<file path="src/rtl/address_request_arbiter_pkg.sv">
`default_nettype none
// ============================================================================
// Module      : address_request_arbiter_pkg
// Description : Shared constants and helpers for the address request arbiter.
//               Address width is built from the letter/word index widths
//               ({x,y} packed), as used by the memory storage block.
// Revision    : 1.0 - initial release
// ============================================================================
package address_request_arbiter_pkg;

    localparam int c_LETTERINDEXBITS = 4;
    localparam int c_WORDINDEXBITS   = 4;

    localparam int c_NREQ      = 4;
    localparam int c_ADDRBITS  = c_LETTERINDEXBITS + c_WORDINDEXBITS;
    localparam int c_IDBITS    = 3;
    localparam int c_DROPCNT_W = 8;

    localparam int c_DROPCNT_MAX = (1 << c_DROPCNT_W) - 1;

    // Saturating add for the drop counter. The increment can exceed one when
    // several requesters are refused in the same cycle (plus a filtered
    // duplicate), so the clamp is done on the full sum.
    function automatic logic [c_DROPCNT_W-1:0] drop_sat_add(
        input logic [c_DROPCNT_W-1:0] count,
        input logic [3:0]             inc
    );
        int sum;
        sum = int'(count) + int'(inc);
        if (sum > c_DROPCNT_MAX) begin
            sum = c_DROPCNT_MAX;
        end
        return c_DROPCNT_W'(sum);
    endfunction

endpackage
`default_nettype wire

</file>
<file path="src/rtl/address_request_arbiter_if.sv">
`default_nettype none
// ============================================================================
// Module      : address_request_arbiter_if
// Description : Requester and storage-side signals of the address request
//               arbiter.
//   req_address     NREQ*ADDRBITS  requester i address at [i*ADDRBITS +: ADDRBITS]
//   req_valid       NREQ           one-cycle request strobe per requester
//   req_accept      NREQ           1 = slot i empty, a strobe is captured
//   storage_ready   1              storage can take an address this cycle
//   mem_address     ADDRBITS       issued address (registered)
//   mem_new_address 1              one-cycle strobe: mem_address is new
//   grant_id        IDBITS         requester index of current mem_address
//   drop_count      8              saturating count of discarded requests
//   modport slave  : the arbiter
//   modport master : requesters + storage (e.g. a testbench)
// Revision    : 1.0 - initial release
// ============================================================================
interface address_request_arbiter_if
    import address_request_arbiter_pkg::*;
#(
    parameter int NREQ     = c_NREQ,
    parameter int ADDRBITS = c_ADDRBITS,
    parameter int IDBITS   = c_IDBITS
) ();

    logic [NREQ*ADDRBITS-1:0] req_address;
    logic [NREQ-1:0]          req_valid;
    logic [NREQ-1:0]          req_accept;
    logic                     storage_ready;
    logic [ADDRBITS-1:0]      mem_address;
    logic                     mem_new_address;
    logic [IDBITS-1:0]        grant_id;
    logic [c_DROPCNT_W-1:0]   drop_count;

    modport slave (
        input  req_address,
        input  req_valid,
        input  storage_ready,
        output req_accept,
        output mem_address,
        output mem_new_address,
        output grant_id,
        output drop_count
    );

    modport master (
        output req_address,
        output req_valid,
        output storage_ready,
        input  req_accept,
        input  mem_address,
        input  mem_new_address,
        input  grant_id,
        input  drop_count
    );

endinterface
`default_nettype wire

</file>
<file path="src/rtl/address_request_arbiter_slot.sv">
`default_nettype none
// ============================================================================
// Module      : address_request_slot
// Description : One-entry holding register for a single requester.
//   clock  in   clock
//   reset  in   synchronous, active-high; empties the slot
//   load   in   capture d and mark full (only issued while empty)
//   clear  in   mark empty (only issued while full); wins over load
//   d      in   WIDTH  address to capture
//   q      out  WIDTH  held address
//   full   out  slot holds an address
// Revision    : 1.0 - initial release
// ============================================================================
module address_request_slot #(
    parameter int WIDTH = 8
) (
    input  logic             clock,
    input  logic             reset,
    input  logic             load,
    input  logic             clear,
    input  logic [WIDTH-1:0] d,
    output logic [WIDTH-1:0] q,
    output logic             full
);

    logic [WIDTH-1:0] r_q;
    logic             r_full;

    always_ff @(posedge clock) begin
        if (reset) begin
            r_q    <= '0;
            r_full <= 1'b0;
        end else if (clear) begin
            r_full <= 1'b0;
        end else if (load) begin
            r_q    <= d;
            r_full <= 1'b1;
        end
    end

    assign q    = r_q;
    assign full = r_full;

endmodule
`default_nettype wire

</file>
<file path="src/rtl/address_request_arbiter.sv">
`default_nettype none
// ============================================================================
// Module      : address_request_arbiter
// Description : Shares the memory-storage address port between NREQ address
//               generators. Each requester owns a one-entry slot; a
//               round-robin picker issues one held address per cycle while
//               storage_ready is high, as registered address plus a
//               one-cycle mem_new_address strobe.
//   clock  in   single clock, posedge
//   reset  in   synchronous, active-high
//   bus    slave modport of address_request_arbiter_if (requester inputs,
//          storage_ready, mem_address/mem_new_address/grant_id/drop_count)
// Config      : ARB_DUP_FILTER_EN - suppress a winner whose address equals
//               the last issued address (counted as a drop).
// Revision    : 1.0 - initial release
// ============================================================================
module address_request_arbiter
    import address_request_arbiter_pkg::*;
#(
    parameter int NREQ     = c_NREQ,
    parameter int ADDRBITS = c_ADDRBITS,
    parameter int IDBITS   = c_IDBITS
) (
    input  logic                     clock,
    input  logic                     reset,
    address_request_arbiter_if.slave bus
);

    logic [NREQ-1:0]                w_slot_full;
    logic [NREQ-1:0]                w_load;
    logic [NREQ-1:0]                w_clear;
    logic [NREQ-1:0][ADDRBITS-1:0]  w_slot_addr;

    logic                           w_any_full;
    logic [IDBITS-1:0]              w_winner;
    logic [ADDRBITS-1:0]            w_winner_addr;
    logic                           w_take;
    logic                           w_issue;
    logic [3:0]                     w_drop_inc;

    logic [IDBITS-1:0]              r_ptr;
    logic [ADDRBITS-1:0]            r_mem_address;
    logic                           r_mem_new_address;
    logic [IDBITS-1:0]              r_grant_id;
    logic [c_DROPCNT_W-1:0]         r_drop_count;

    // ------------------------------------------------------------------
    // Holding slots. Load only into an empty slot and clear only the
    // winner, which is always full, so the two never collide; a slot
    // cleared at an edge therefore refills no earlier than the next one.
    // ------------------------------------------------------------------
    generate
        for (genvar gi = 0; gi < NREQ; gi++) begin : g_slot
            assign w_load[gi]  = bus.req_valid[gi] & ~w_slot_full[gi];
            assign w_clear[gi] = w_take & (w_winner == IDBITS'(gi));

            address_request_slot #(
                .WIDTH (ADDRBITS)
            ) u_slot (
                .clock (clock),
                .reset (reset),
                .load  (w_load[gi]),
                .clear (w_clear[gi]),
                .d     (bus.req_address[gi*ADDRBITS +: ADDRBITS]),
                .q     (w_slot_addr[gi]),
                .full  (w_slot_full[gi])
            );
        end
    endgenerate

    // Acceptance depends on slot state only, never on req_valid.
    assign bus.req_accept = ~w_slot_full;

    // ------------------------------------------------------------------
    // Round-robin picker: scan slots starting just after the last winner.
    // ------------------------------------------------------------------
    always_comb begin
        w_any_full    = 1'b0;
        w_winner      = '0;
        w_winner_addr = '0;
        for (int k = 1; k <= NREQ; k++) begin
            for (int i = 0; i < NREQ; i++) begin
                if (!w_any_full && w_slot_full[i] &&
                    (i == (int'(r_ptr) + k) % NREQ)) begin
                    w_any_full    = 1'b1;
                    w_winner      = IDBITS'(i);
                    w_winner_addr = w_slot_addr[i];
                end
            end
        end
    end

    // w_take frees the winner's slot and moves the pointer; w_issue is the
    // subset that actually reaches storage.
    assign w_take = bus.storage_ready & w_any_full;

`ifdef ARB_DUP_FILTER_EN
    logic r_issued_once;
    logic w_dup;

    // Comparison against mem_address is only meaningful once something
    // has been issued; the reset value 0 is not a real prior address.
    assign w_dup   = w_take & r_issued_once & (w_winner_addr == r_mem_address);
    assign w_issue = w_take & ~w_dup;

    always_ff @(posedge clock) begin
        if (reset) begin
            r_issued_once <= 1'b0;
        end else if (w_issue) begin
            r_issued_once <= 1'b1;
        end
    end
`else
    assign w_issue = w_take;
`endif

    // Every refused strobe counts, so several can land in one cycle.
    always_comb begin
        w_drop_inc = '0;
        for (int i = 0; i < NREQ; i++) begin
            if (bus.req_valid[i] & w_slot_full[i]) begin
                w_drop_inc = w_drop_inc + 4'd1;
            end
        end
`ifdef ARB_DUP_FILTER_EN
        if (w_dup) begin
            w_drop_inc = w_drop_inc + 4'd1;
        end
`endif
    end

    // ------------------------------------------------------------------
    // Output registers, pointer and drop counter.
    // ------------------------------------------------------------------
    always_ff @(posedge clock) begin
        if (reset) begin
            r_ptr             <= IDBITS'(NREQ - 1);
            r_mem_address     <= '0;
            r_mem_new_address <= 1'b0;
            r_grant_id        <= '0;
            r_drop_count      <= '0;
        end else begin
            r_mem_new_address <= w_issue;
            if (w_issue) begin
                r_mem_address <= w_winner_addr;
                r_grant_id    <= w_winner;
            end
            if (w_take) begin
                r_ptr <= w_winner;
            end
            r_drop_count <= drop_sat_add(r_drop_count, w_drop_inc);
        end
    end

    assign bus.mem_address     = r_mem_address;
    assign bus.mem_new_address = r_mem_new_address;
    assign bus.grant_id        = r_grant_id;
    assign bus.drop_count      = r_drop_count;

endmodule
`default_nettype wire

</file>
<file path="src/flat_wrapper.sv">
// flat-port wrapper written by rule: the top's interface ports become plain ports
module address_request_arbiter_flat import address_request_arbiter_pkg::*;
#(
    parameter int NREQ     = c_NREQ,
    parameter int ADDRBITS = c_ADDRBITS,
    parameter int IDBITS   = c_IDBITS
)
  (clock, reset, bus_req_address, bus_req_valid, bus_storage_ready, bus_req_accept, bus_mem_address, bus_mem_new_address, bus_grant_id, bus_drop_count);
  address_request_arbiter_if #(.NREQ(NREQ), .ADDRBITS(ADDRBITS), .IDBITS(IDBITS)) bus_i ();
  input  logic clock;
  input  logic reset;
  input wire logic [$bits(bus_i.req_address)-1:0] bus_req_address;
  input wire logic [$bits(bus_i.req_valid)-1:0] bus_req_valid;
  input wire logic [$bits(bus_i.storage_ready)-1:0] bus_storage_ready;
  output wire logic [$bits(bus_i.req_accept)-1:0] bus_req_accept;
  output wire logic [$bits(bus_i.mem_address)-1:0] bus_mem_address;
  output wire logic [$bits(bus_i.mem_new_address)-1:0] bus_mem_new_address;
  output wire logic [$bits(bus_i.grant_id)-1:0] bus_grant_id;
  output wire logic [$bits(bus_i.drop_count)-1:0] bus_drop_count;
  assign bus_i.req_address = bus_req_address;
  assign bus_i.req_valid = bus_req_valid;
  assign bus_i.storage_ready = bus_storage_ready;
  assign bus_req_accept = bus_i.req_accept;
  assign bus_mem_address = bus_i.mem_address;
  assign bus_mem_new_address = bus_i.mem_new_address;
  assign bus_grant_id = bus_i.grant_id;
  assign bus_drop_count = bus_i.drop_count;
  address_request_arbiter #(.NREQ(NREQ), .ADDRBITS(ADDRBITS), .IDBITS(IDBITS)) u_core (.clock(clock), .reset(reset), .bus(bus_i));
endmodule
</file>
<file path="config.mk">
export PLATFORM = ihp-sg13g2
export DESIGN_NAME = address_request_arbiter_flat
export DESIGN_NICKNAME = d
export VERILOG_FILES = /design/src/rtl/address_request_arbiter_pkg.sv /design/src/rtl/address_request_arbiter_if.sv /design/src/rtl/address_request_arbiter_slot.sv /design/src/rtl/address_request_arbiter.sv /design/src/flat_wrapper.sv
export SDC_FILE = /design/constraint.sdc
export NUM_CORES = 1
export LEC_CHECK = 0
export BUFFER_PORTS_ARGS = -buffer_cell sg13g2_buf_2
export CORE_MARGIN = 20
export CORE_UTILIZATION = 55
export DETAILED_ROUTE_END_ITERATION = 7
export GPL_TIMING_DRIVEN = 0
export PLACE_DENSITY = 0.81
export SLEW_MARGIN = 5
export SYNTH_ARGS = -nofsm -noshare
export SYNTH_HDL_FRONTEND = slang
export SYNTH_SLANG_ARGS = --single-unit
</file>
<file path="constraint.sdc">
create_clock -name clock -period 1.4 [get_ports clock]
set_input_delay 0.28 -clock clock [delete_from_list [all_inputs] [get_ports clock]]
set_output_delay 0.28 -clock clock [all_outputs]
set_load 0.03 [all_outputs]
</file>
==> Implementation_results.wiki, run 1 <==
{| class="wikitable"
! Metric !! Value
|-
| Class of the most critical setup path || flop to flop
|-
| Number of levels in the clock H-tree || 4
|-
| Die Y-Extent || 137.9 microns
|-
| Tightest Pin Transition || 0.3915 ns
|-
| Switching share of power || 20.81%
|-
| CTS Root Cell || sg13g2_buf_4
|-
| Delay contributed by the slowest stage of the critical path || 0.23 ns
|-
| Core region area || 0.009208 sq mm
|-
| Max_slew headroom || 84.39%
|-
| Hold Buf Count CTS || 0
|-
| Cell with the biggest individual delay on the critical path || sg13g2_dfrbpq_2
|-
| Critical Path Most Common Cell || sg13g2_mux2_1
|-
| Startpoint types || flop
|-
| Detailed placer's ending HPWL || 8913 microns
|-
| Count of inserted tapcells || 0
|-
| Number of synthesis warnings || 1
|-
| Final setup violation count || 0
|-
| Full die area || 0.01902 sq mm
|-
| Critical path, cell by cell || nand2_2, xnor2_1, mux2_1, a221oi_1, buf_4, buf_8, nor2_2, mux2_1
|-
| Class of the most critical hold timing path || input port to flop
|-
| Ant diodes || 0
|-
| Final number of hold-violating endpoints || 0
|-
| CP delay by family, top || multiplexers
|-
| Largest net degree at the start of global routing || 17
|-
| Net Sw Power || 0.9104 mW
|-
| Largest fanout of any net on the critical path || 8
|-
| Cell area after layout || 0.006927 sq mm
|-
| Register-to-register setup slack || 0.06 ns
|-
| CP required || 1.61 ns
|-
| Die extent in x || 137.9 microns
|-
| Worst hold stages || 3
|-
| Shortest clock period the worst path allows after layout || 1.338 ns
|-
| Clock latency on the worst-skew pair || 0.33 ns
|-
| Power, Total || 4.375 mW
|-
| Inserted Clock Buffers || 17
|-
| Routed wire per std cell || 23.68 microns
|-
| Worst voltage drop across the vdd grid || 13290 uV
|-
| Mean instance size in the synthesized netlist || 15.93 sq um
|-
| Detail-routed via count per cell || 5.597
|-
| Mapped cell area || 0.005274 sq mm
|-
| Vias after detailed routing || 2776
|-
| Detailed-route DRC error count || 0
|-
| Internal power component || 3.465 mW
|-
| Port Buffer Count || 60
|-
| Fin. max-slew vios || 0
|-
| Via count of the first global-routing pass || 2740
|-
| GPL Wtd Cong || 0.5219
|-
| Maximum number of buffers from clock root to sink || 2
|-
| Number of different library cells in the post-synthesis netlist || 32
|-
| Drt pass-1 iters || 4
|-
| Wire length reported by the detailed router || 11750 microns
|-
| Violated checks || fanout limit
|-
| Max-fanout violation count || 1
|-
| DP Area || 0.006334 sq mm
|-
| GR Overflow Total || 0
|-
| CTS tree || done
|-
| Number of cell instances on the worst register-to-register path || 8
|-
| Layout cell share with drive strength beyond 1 || 21.98%
|-
| Final worst clock skew || 0.003317 ns
|-
| Number of sinks handled by clock tree synthesis || 57
|-
| Terminus of the critical flop-to-flop path || u_core.bus.drop_count[6]
|-
| Leakage power || 181.9 nW
|-
| Startpoint of the worst hold path || bus_req_address[12]
|-
| End of the worst hold path || u_core.g_slot[1].u_slot.q[4]
|-
| Site Rows || 25
|-
| Portion of the clock cycle consumed by the worst path in the final layout || 95.59%
|-
| MaxCap Viol Count || 0
|-
| Power per standard cell area || 631.6 mW/mm^2
|-
| Number of violations reported at the end of detailed-routing iteration 0 || 260
|-
| Proportion of power drawn by the clock network || 31.1%
|-
| Antenna violations before repair || 0
|-
| Number of register bits inferred by synthesis || 57
|-
| Initial cell density of the core || 57.28%
|-
| # nets final || 530
|-
| Clock transition at path regs || 0.03 ns
|-
| Number of instances in the synthesized netlist || 331
|-
| Critical path depth in cells || 8
|-
| Critical Path End Type || flop
|-
| Critical path buffers and inverters || 2
|-
| Arrival time at the worst endpoint || 1.55 ns
|-
| Result of the run || complete, but fails checks
|-
| Combined global-route utilization of all metal layers || 8.551%
|-
| Global-route wire length before repair || 17930 microns
|-
| FMAX || 747.2 MHz
|-
| Relative contribution of combinational cells to total power || 13.8%
|-
| Portion of the post-synthesis area used by sequential elements || 52.94%
|-
| Io pins || 63
|-
| Remaining antenna violation count || 0
|-
| Proportion of power drawn by flip-flops and latches || 55.0%
|-
| Area grow syn2layout || 31.34%
|-
| Reg-to-reg critical path startpoint || u_core.g_slot[1].u_slot.full
|-
| Hold Worst Slack || 0.1200 ns
|}
-- synth_stat cells --
cell type,count,area share (%)
sg13g2_nand3_1,3,0.52
sg13g2_or3_1,1,0.24
sg13g2_a221oi_1,18,5.0
sg13g2_nand3b_1,1,0.24
sg13g2_tielo,1,0.14
sg13g2_nor2_2,1,0.21
sg13g2_buf_4,1,0.28
sg13g2_nor3_1,7,1.2
sg13g2_tiehi,1,0.14
sg13g2_nand2b_1,4,0.69
sg13g2_a21o_1,3,0.72
sg13g2_o21ai_1,19,3.3
sg13g2_a21oi_1,46,7.9
sg13g2_xnor2_1,5,1.4
sg13g2_a22oi_1,8,1.6
sg13g2_buf_2,4,0.69
sg13g2_a21oi_2,1,0.28
sg13g2_nor2b_1,15,2.6
sg13g2_nand2_1,82,11
sg13g2_nand4_1,2,0.41
sg13g2_nor2_1,10,1.4
sg13g2_and3_1,1,0.24
sg13g2_inv_1,17,1.8
sg13g2_mux2_1,4,1.4
sg13g2_xor2_1,1,0.28
sg13g2_buf_8,1,0.45
sg13g2_nand2_2,1,0.21
sg13g2_buf_1,11,1.5
sg13g2_and2_1,3,0.52
sg13g2_dfrbpq_1,57,53
sg13g2_nor3_2,1,0.31
sg13g2_or4_1,1,0.28
-- routing by layer --
layer	vias to the layer above	wire length, microns	GRT usage [%]
Metal4	2	741	0.02441
Metal5	-	2	0
Metal1	1457	-	-
Metal2	1198	6427	23.97
Metal3	119	4574	11.77
-- area by class of cell --
type,instances,area (sq um)
timing repair buffer,86,785.6
clock inverter,7,38.10
clock buffer,17,391.9
fill,426,2281
tie,58,420.9
sequential,57,2796
buffer,16,132.5
inverter,17,101.6
multi-input combinational,238,2261
-- power groups by stage --
stage               clock network (mW)  logic (mW)  registers [mW]
floorplan                            0       0.316            2.45
global placement                     0       0.520            2.42
detailed placement                   0       0.552            2.42
CTS                               1.38       0.572            2.40
global route                      1.45       0.663            2.42
finish                            1.36       0.605            2.41
-- cells by family after synthesis --
family | Yosys count | synth area share (%)
AO/OA/AOI/OAI | 95 | 18.78
other | 2 | 0.2752
buffers and inverters | 34 | 4.679
flip-flops | 57 | 52.94
AND/OR/NAND/NOR | 133 | 20.30
multiplexers | 4 | 1.376
XOR/XNOR | 6 | 1.651
-- state kept, by name (all words and copies together), names as in the netlist --
name / flops
u_core.g_slot.u_slot.q: 32
u_core.bus.mem_address: 8
u_core.g_slot.u_slot.full: 4
u_core.bus.grant_id: 2
u_core.r_ptr: 2
u_core.bus.drop_count: 8
u_core.bus.mem_new_address: 1
-- worst max path at each step --
stage / from / to
CTS: u_core.g_slot[0].u_slot.full / u_core.bus.drop_count[6]
finish: u_core.g_slot[1].u_slot.full / u_core.bus.drop_count[6]
floorplan: bus_req_valid[1] / u_core.bus.drop_count[5]
global route: u_core.g_slot[2].u_slot.full / u_core.bus.drop_count[3]
detailed placement: bus_req_valid[1] / u_core.bus.drop_count[6]
global placement: bus_req_valid[1] / u_core.bus.drop_count[6]
-- metrics by stage --
stage	TNS (ns)	util, %	setup WS (ns)	std cells
finish	0	75.23	0.06174	496
global route	-0.07583	75.23	-0.02734	496
CTS	0	74.09	0.02250	489
detailed placement	-2.946	68.79	-0.2476	462
global placement	-0.07697	67.61	-0.02393	447
floorplan	0	-	0.1285	387
-- tightest hold or removal path: stages --
cell,delay (ns)
sg13g2_buf_2,0.06
sg13g2_nand2_1,0.03
sg13g2_a21oi_1,0.05
-- cells in the final DEF, fill, tap and decap left out, types with 2 or more instances in the layout --
| cell type | instances |
|---|---|
| sg13g2_a21o_1 | 3 |
| sg13g2_a21oi_1 | 44 |
| sg13g2_a21oi_2 | 3 |
| sg13g2_a221oi_1 | 18 |
| sg13g2_a22oi_1 | 8 |
| sg13g2_and2_1 | 3 |
| sg13g2_buf_1 | 27 |
| sg13g2_buf_2 | 69 |
| sg13g2_buf_4 | 6 |
| sg13g2_buf_8 | 17 |
| sg13g2_dfrbpq_1 | 55 |
| sg13g2_dfrbpq_2 | 2 |
| sg13g2_inv_1 | 21 |
| sg13g2_inv_2 | 2 |
| sg13g2_mux2_1 | 4 |
| sg13g2_nand2_1 | 79 |
| sg13g2_nand2_2 | 4 |
| sg13g2_nand2b_1 | 4 |
| sg13g2_nand3_1 | 3 |
| sg13g2_nand4_1 | 2 |
| sg13g2_nor2_1 | 10 |
| sg13g2_nor2b_1 | 14 |
| sg13g2_nor3_1 | 5 |
| sg13g2_nor3_2 | 3 |
| sg13g2_o21ai_1 | 19 |
| sg13g2_tiehi | 57 |
| sg13g2_xnor2_1 | 5 |
-- repair_timing --
item / in CTS / in global routing
gates resized for setup: 13 / 17
pin swaps: 1 / 6
setup buffers: 3 / 8
setup endpoints to repair: 24 / 24
No activity file was read; power rests on OpenSTA's default activity.
==> run 2: changes to the inputs <==
--- a/config.mk
+++ b/config.mk
@@ -6,7 +6,7 @@
 export NUM_CORES = 1
 export LEC_CHECK = 0
 export BUFFER_PORTS_ARGS = -buffer_cell sg13g2_buf_2
-export CORE_MARGIN = 20
+export CORE_MARGIN = 25
 export CORE_UTILIZATION = 55
 export DETAILED_ROUTE_END_ITERATION = 7
 export GPL_TIMING_DRIVEN = 0
==> run 2 against run 1 <==
The run still ends with fanout limit unresolved. Largest power group unchanged. Critical path depth fell by 1. Sequential cell count did not move. Sequential share of layout area about the same. Total power decreased by 0.17%. Highest routed layer is now Metal4. Cell area about the same. Register-to-register slack barely moved. Count of clock-buffer cells in the layout unchanged. First-iteration DRC count is 4.2% lower.
==> Implementation_results.wiki, run 2 (synthesis gave the netlist of run 1 again) <==
{| class="wikitable"
! Metric !! Value
|-
| Result of the run || complete, but fails checks (unchanged)
|-
| Violated checks || fanout limit (unchanged)
|-
| Ant diodes || 0 (unchanged)
|-
| Number of violations reported at the end of detailed-routing iteration 0 || 249 (was 260)
|-
| Worst voltage drop across the vdd grid || 10670 uV (was 13290 uV)
|-
| Die Y-Extent || 147.9 microns (was 137.9 microns)
|-
| Register-to-register setup slack || 0.05 ns (was 0.06 ns)
|-
| MaxCap Viol Count || 0 (unchanged)
|-
| Highest metal used || Metal4 (was Metal5)
|-
| Cell with the biggest individual delay on the critical path || sg13g2_nor2b_2 (was sg13g2_dfrbpq_2)
|-
| Inserted Clock Buffers || 17 (unchanged)
|-
| Antenna violations before repair || 0 (unchanged)
|-
| CP delay by family, top || compound AO/OA/AOI/OAI gates (was multiplexers)
|-
| Largest fanout of any net on the critical path || 8 (unchanged)
|-
| Class of the most critical hold timing path || input port to flop (unchanged)
|-
| Area grow syn2layout || 31.37% (was 31.34%)
|-
| GR Overflow Total || 0 (unchanged)
|-
| GPL Wtd Cong || 0.5083 (was 0.5219)
|-
| FMAX || 739.1 MHz (was 747.2 MHz)
|-
| Arrival time at the worst endpoint || 1.53 ns (was 1.55 ns)
|-
| Critical path buffers and inverters || 2 (unchanged)
|-
| # nets final || 526 (was 530)
|-
| Max reg flops || 32 (unchanged)
|-
| Core region area || 0.009208 sq mm (unchanged)
|-
| Tightest Pin Transition || 0.3917 ns (was 0.3915 ns)
|-
| Remaining antenna violation count || 0 (unchanged)
|-
| Cell area after layout || 0.006929 sq mm (was 0.006927 sq mm)
|-
| CTS Root Cell || sg13g2_buf_4 (unchanged)
|-
| Portion of the clock cycle consumed by the worst path in the final layout || 96.65% (was 95.59%)
|-
| Port Buffer Count || 60 (unchanged)
|-
| Wire length reported by the detailed router || 11920 microns (was 11750 microns)
|-
| End of the worst hold path || u_core.g_slot[1].u_slot.q[1] (was u_core.g_slot[1].u_slot.q[4])
|-
| DR WL Metal4 || 597 microns (was 741 microns)
|-
| DP Area || 0.006334 sq mm (unchanged)
|-
| Number of levels in the clock H-tree || 4 (unchanged)
|-
| Number of sinks handled by clock tree synthesis || 57 (unchanged)
|-
| Clock latency on the worst-skew pair || 0.33 ns (about the same)
|-
| Detail-routed via count per cell || 5.480 (was 5.597)
|-
| Setup slack after placement || -0.2028 ns (was -0.2476 ns)
|-
| Critical path, cell by cell || buf_2, buf_4, nor2_1, o21ai_1, nor2b_2, a221oi_1, a221oi_1 (was nand2_2, xnor2_1, mux2_1, a221oi_1, buf_4, buf_8, nor2_2, mux2_1)
|-
| Delay contributed by the slowest stage of the critical path || 0.22 ns (was 0.23 ns)
|-
| Final worst clock skew || 0.004456 ns (was 0.003317 ns)
|-
| Initial cell density of the core || 57.28% (unchanged)
|-
| Number of cell instances on the worst register-to-register path || 7 (was 8)
|-
| Detailed-route DRC error count || 0 (unchanged)
|-
| Number of standard cells in the layout, taps in and fillers out || 492 (was 496)
|-
| Layout filler cell count || 432 (was 426)
|-
| Startpoint of the worst hold path || bus_req_address[9] (was bus_req_address[12])
|-
| Worst hold stages || 3 (unchanged)
|-
| Clock transition at path regs || 0.03 ns (about the same)
|-
| Hold Worst Slack || 0.1191 ns (was 0.1200 ns)
|-
| Class of the most critical setup path || flop to flop (unchanged)
|-
| Reg-to-reg critical path startpoint || u_core.r_ptr[1] (was u_core.g_slot[1].u_slot.full)
|-
| Max_slew headroom || 84.38% (was 84.39%)
|-
| Routed wire per std cell || 24.23 microns (was 23.68 microns)
|-
| Cell Count Post-Placement || 462 (unchanged)
|-
| Maximum number of buffers from clock root to sink || 2 (unchanged)
|-
| Commonest non-fill, non-tap cells in the layout || sg13g2_nand2_1 (77), sg13g2_buf_2 (67), sg13g2_tiehi (57) (was sg13g2_nand2_1 (79), sg13g2_buf_2 (69), sg13g2_tiehi (57))
|-
| Routed length on Metal2 || 6470 microns (was 6427 microns)
|-
| Detailed placer's ending HPWL || 9153 microns (was 8913 microns)
|-
| Shortest clock period the worst path allows after layout || 1.353 ns (was 1.338 ns)
|-
| Vias after detailed routing || 2696 (was 2776)
|-
| Most common cell after layout, fill and taps aside || sg13g2_nand2_1 (unchanged)
|-
| Full die area || 0.02188 sq mm (was 0.01902 sq mm)
|-
| Combined global-route utilization of all metal layers || 7.548% (was 8.551%)
|-
| Util after Layout || 75.25% (was 75.23%)
|-
| Total negative slack || 0 ns (unchanged)
|-
| Global-route wire length before repair || 18080 microns (was 17930 microns)
|-
| Final number of hold-violating endpoints || 0 (unchanged)
|-
| Count of inserted tapcells || 0 (unchanged)
|-
| Site Rows || 25 (unchanged)
|-
| Final setup violation count || 0 (unchanged)
|-
| Fin. max-slew vios || 0 (unchanged)
|-
| Sum of Metal3 wire segment lengths after detailed routing || 4855 microns (was 4574 microns)
|-
| Critical Path End Type || flop (unchanged)
|-
| Die extent in x || 147.9 microns (was 137.9 microns)
|-
| Terminus of the critical flop-to-flop path || u_core.bus.mem_address[6] (was u_core.bus.drop_count[6])
|-
| Critical Path Most Common Cell || sg13g2_a221oi_1 (was sg13g2_mux2_1)
|-
| Startpoint types || flop (unchanged)
|-
| CP required || 1.58 ns (was 1.61 ns)
|-
| Hold Buf Count CTS || 0 (unchanged)
|-
| Max-fanout violation count || 1 (unchanged)
|-
| Leakage power || 183.3 nW (was 181.9 nW)
|-
| Largest net degree at the start of global routing || 17 (unchanged)
|-
| Via count of the first global-routing pass || 2732 (was 2740)
|-
| Io pins || 63 (unchanged)
|-
| Post-layout worst setup margin || 0.04696 ns (was 0.06174 ns)
|-
| Layout cell share with drive strength beyond 1 || 22.76% (was 21.98%)
|-
| CTS tree || done (unchanged)
|-
| Drt pass-1 iters || 4 (unchanged)
|-
| Power, Total || 4.368 mW (was 4.375 mW)
|-
| Power per standard cell area || 630.4 mW/mm^2 (was 631.6 mW/mm^2)
|}
==> run 2: changes by cell type in the layout (fill, tap and decap cells not counted), sizes merged <==
| cell | change |
|---|---|
| buf | -4 |
==> run 2: report_power, final <==
group / internal [mW] / switching (mW) / total [mW]
Sequential: 2.35 / 0.0521 / 2.41
Clock: 0.873 / 0.477 / 1.35
Combinational: 0.241 / 0.370 / 0.612
Total: 3.47 / 0.899 / 4.37
==> run 2: layer usage <==
| metal | global-route usage (%) | vias to the layer above |
|---|---|---|
| Metal1 | - | 1444 |
| Metal4 | 0.3170 | 0 |
| Metal5 | 0 | - |
| Metal3 | 11.05 | 81 |
| Metal2 | 19.91 | 1171 |
==> run 2: worst max-delay path by stage <==
| stage | cells after the start | slack [ns] | from | end |
|---|---|---|---|---|
| 2_1_floorplan | 7 | 0.13 | bus_req_valid[1] | u_core.bus.drop_count[5] |
| 3_3_place_gp | 8 | -0.03 | bus_req_valid[1] | u_core.bus.drop_count[6] |
| 3_5_place_dp | 9 | -0.20 | bus_req_valid[1] | u_core.bus.drop_count[1] |
| 4_1_cts | 10 | 0.005 | u_core.g_slot[2].u_slot.full | u_core.bus.mem_address[6] |
| 5_1_grt | 8 | -0.04 | u_core.r_ptr[1] | u_core.bus.mem_address[7] |
| 6_report | 7 | 0.05 | u_core.r_ptr[1] | u_core.bus.mem_address[6] |
==> run 2: worst min-delay path, delay by kind of cell <==
family / cells / cell delay [ns]
buf+inv: 1 / 0.06
compound gates: 1 / 0.04
simple gates: 1 / 0.03
==> run 2: layout make-up <==
type	instances	area (sq um)	share of cell area, %
inverters	17	103.4	1.493
flip-flops and latches	57	2796	40.35
tie cells	58	420.9	6.075
clock inverters	7	38.10	0.5499
clock buffers	17	391.9	5.656
repair buffers	81	758.4	10.95
plain buffers	17	157.9	2.278
multi-input cells	238	2263	32.65
==> run 2: repair_timing <==
item,in CTS,in global routing
hold endpoints to repair,0,0
cloned,0,0
endpoints found under the setup margin,23,22
pin swaps,1,6
gates resized for setup,14,20
setup buffers,1,5
==> run 3: changes to the inputs <==
--- a/config.mk
+++ b/config.mk
@@ -7,10 +7,10 @@
 export LEC_CHECK = 0
 export BUFFER_PORTS_ARGS = -buffer_cell sg13g2_buf_2
 export CORE_MARGIN = 25
-export CORE_UTILIZATION = 55
+export CORE_UTILIZATION = 50
 export DETAILED_ROUTE_END_ITERATION = 7
 export GPL_TIMING_DRIVEN = 0
-export PLACE_DENSITY = 0.81
+export PLACE_DENSITY = 0.78
 export SLEW_MARGIN = 5
 export SYNTH_ARGS = -nofsm -noshare
 export SYNTH_HDL_FRONTEND = slang
==> constraint.sdc (replaced) <==
create_clock -name clock -period 1.2 [get_ports clock]
set_input_delay 0.24 -clock clock [delete_from_list [all_inputs] [get_ports clock]]
set_output_delay 0.24 -clock clock [all_outputs]
set_load 0.03 [all_outputs]
==> run 3 against run 2 <==
The flow finishes with violations (fanout limit, setup timing). Total power increased by 19%. Global-route usage decreased by 0.28 points. Worst hold slack got worse by 0.042 ns. Die area increased by 6.6%. Critical path type unchanged. Largest cell class unchanged. Largest power group unchanged. Highest routed layer is now Metal5.
==> Implementation_results.wiki, run 3 (synthesis gave the netlist of run 1 again) <==
{| class="wikitable"
! Metric !! Value
|-
| Detailed-route DRC error count || 0 (unchanged)
|-
| Startpoint types || flop (unchanged)
|-
| Class of the most critical hold timing path || input port to flop (unchanged)
|-
| Wire length reported by the detailed router || 12320 microns (was 11920 microns)
|-
| Inserted Clock Buffers || 17 (unchanged)
|-
| Sum of Metal3 wire segment lengths after detailed routing || 5089 microns (was 4855 microns)
|-
| Util after Layout || 71.27% (was 75.25%)
|-
| Global-route wire length before repair || 18780 microns (was 18080 microns)
|-
| Max reg flops || 32 (unchanged)
|-
| Cell with the biggest individual delay on the critical path || sg13g2_mux2_1 (was sg13g2_nor2b_2)
|-
| FMAX || 776.3 MHz (was 739.1 MHz)
|-
| Via count of the first global-routing pass || 2808 (was 2732)
|-
| Final setup violation count || 16 (was 0)
|-
| Violated checks || fanout limit, setup timing (was fanout limit)
|-
| Final number of hold-violating endpoints || 0 (unchanged)
|-
| Detailed placer's ending HPWL || 9245 microns (was 9153 microns)
|-
| Number of levels in the clock H-tree || 4 (unchanged)
|-
| Cell area after layout || 0.007161 sq mm (was 0.006929 sq mm)
|-
| Die extent in x || 152.7 microns (was 147.9 microns)
|-
| Leakage power || 228.5 nW (was 183.3 nW)
|-
| Core region area || 0.01005 sq mm (was 0.009208 sq mm)
|-
| Unrepaired setup endpoints after global routing || true
|-
| DR WL Metal4 || 767 microns (was 597 microns)
|-
| Tightest Pin Transition || 0.4056 ns (was 0.3917 ns)
|-
| Drt pass-1 iters || 5 (was 4)
|-
| # nets final || 536 (was 526)
|-
| Die Y-Extent || 152.7 microns (was 147.9 microns)
|-
| Max-fanout violation count || 1 (unchanged)
|-
| Combined global-route utilization of all metal layers || 7.270% (was 7.548%)
|-
| Layout cell share with drive strength beyond 1 || 24.70% (was 22.76%)
|-
| Number of violations reported at the end of detailed-routing iteration 0 || 201 (was 249)
|-
| Commonest non-fill, non-tap cells in the layout || sg13g2_nand2_1 (75), sg13g2_buf_2 (69), sg13g2_tiehi (57) (was sg13g2_nand2_1 (77), sg13g2_buf_2 (67), sg13g2_tiehi (57))
|-
| CTS Root Cell || sg13g2_buf_4 (unchanged)
|-
| Port Buffer Count || 60 (unchanged)
|-
| Portion of the clock cycle consumed by the worst path in the final layout || 107.3% (was 96.65%)
|-
| CP required || 1.41 ns (was 1.58 ns)
|-
| Class of the most critical setup path || flop to flop (unchanged)
|-
| Routed wire per std cell || 24.53 microns (was 24.23 microns)
|-
| Setup slack after placement || -0.3561 ns (was -0.2028 ns)
|-
| Count of inserted tapcells || 0 (unchanged)
|-
| Antenna violations before repair || 0 (unchanged)
|-
| Shortest clock period the worst path allows after layout || 1.288 ns (was 1.353 ns)
|-
| Final worst clock skew || 0.004211 ns (was 0.004456 ns)
|-
| Largest fanout of any net on the critical path || 8 (unchanged)
|-
| Initial cell density of the core || 52.49% (was 57.28%)
|-
| Site Rows || 26 (was 25)
|-
| MaxCap Viol Count || 0 (unchanged)
|-
| Number of sinks handled by clock tree synthesis || 57 (unchanged)
|-
| Most common cell after layout, fill and taps aside || sg13g2_nand2_1 (unchanged)
|-
| Power per standard cell area || 726.9 mW/mm^2 (was 630.4 mW/mm^2)
|-
| Full die area || 0.02332 sq mm (was 0.02188 sq mm)
|-
| Vias after detailed routing || 2850 (was 2696)
|-
| Hold Buf Count CTS || 0 (unchanged)
|-
| Max_slew headroom || 83.82% (was 84.38%)
|-
| Routed length on Metal2 || 6424 microns (was 6470 microns)
|-
| Largest net degree at the start of global routing || 17 (unchanged)
|-
| Fin. max-slew vios || 0 (unchanged)
|-
| Area grow syn2layout || 35.78% (was 31.37%)
|-
| Delay contributed by the slowest stage of the critical path || 0.21 ns (was 0.22 ns)
|-
| CTS tree || done (unchanged)
|-
| GR Overflow Total || 0 (unchanged)
|-
| Ant diodes || 0 (unchanged)
|-
| DP Area || 0.006338 sq mm (was 0.006334 sq mm)
|-
| Clock transition at path regs || 0.03 ns (about the same)
|-
| Arrival time at the worst endpoint || 1.49 ns (was 1.53 ns)
|-
| Total negative slack || -1.033 ns (was 0 ns)
|-
| Worst voltage drop across the vdd grid || 10360 uV (was 10670 uV)
|-
| Post-layout worst setup margin || -0.08817 ns (was 0.04696 ns)
|-
| Clock latency on the worst-skew pair || 0.33 ns (about the same)
|-
| Critical path, cell by cell || nand2_2, xnor2_1, mux2_1, a221oi_1, buf_4, buf_8, nand3b_1, a21oi_1 (was buf_2, buf_4, nor2_1, o21ai_1, nor2b_2, a221oi_1, a221oi_1)
|-
| Critical Path End Type || flop (unchanged)
|-
| Result of the run || complete, but fails checks (unchanged)
|-
| GPL Wtd Cong || 0.5069 (was 0.5083)
|-
| Detail-routed via count per cell || 5.677 (was 5.480)
|-
| Remaining antenna violation count || 0 (unchanged)
|-
| Hold Worst Slack || 0.07730 ns (was 0.1191 ns)
|-
| Maximum number of buffers from clock root to sink || 2 (unchanged)
|-
| Io pins || 63 (unchanged)
|}
==> run 3: changes by cell type in the layout (fill, tap and decap cells not counted), sizes merged <==
cell  change
buf      +10
==> run 3: critical path, delay by kind of cell, from the launching register on <==
family          cells  cell delay [ns]
flops               1             0.19
compound gates      2             0.23
buf+inv             2             0.23
xor+xnor            1             0.17
simple gates        2             0.14
mux                 1             0.21
==> run 3: cell type report <==
| class | count | area, sq um |
|---|---|---|
| repair buffers | 92 | 961.6 |
| fillers | 475 | 2887 |
| clock inverters | 7 | 38.10 |
| clock buffers | 17 | 391.9 |
| tie cells | 58 | 420.9 |
| plain buffers | 16 | 166.9 |
| multi-input cells | 238 | 2275 |
| flip-flops and latches | 57 | 2800 |
| inverters | 17 | 107.1 |
==> run 3: path summary, 6_finish.rpt <==
path,start,end,slack (ns),cells after the start
max reg2reg,u_core.g_slot[1].u_slot.full,u_core.bus.drop_count[1],-0.09,8
min,bus_req_address[13],u_core.g_slot[1].u_slot.q[5],0.08,3
min reg2reg,u_core.bus.grant_id[1],u_core.bus.grant_id[1],0.30,2
max,u_core.g_slot[1].u_slot.full,u_core.bus.drop_count[1],-0.09,8
==> run 3: repair_timing <==
item                       CTS  global route
setup endpoints to repair   26            25
setup buffers               10             7
pin swaps                   16            15
gates resized for setup     43            16
==> run 3: metrics by stage <==
stage          instances  total power [mW]
6_report             502             5.206
2_1_floorplan        387             3.231
3_5_place_dp         462             3.474
4_1_cts              496             5.176
5_1_grt              502             5.394
3_3_place_gp         447             3.432
==> run 3: power by group <==
part | internal (mW) | total, mW | switching [mW]
combinational | 0.346 | 0.801 | 0.455
clock | 1.02 | 1.60 | 0.579
sequential | 2.75 | 2.81 | 0.0584
==> run 3: metal layers <==
metal   vias to the layer above  global-route usage, %  part of all wire (%)
Metal5                        -                      0                  0.28
Metal4                        5                 0.3092                   6.2
Metal3                      112                  10.51                    41
Metal2                     1265                  19.32                    52
Metal1                     1468                      -                     -
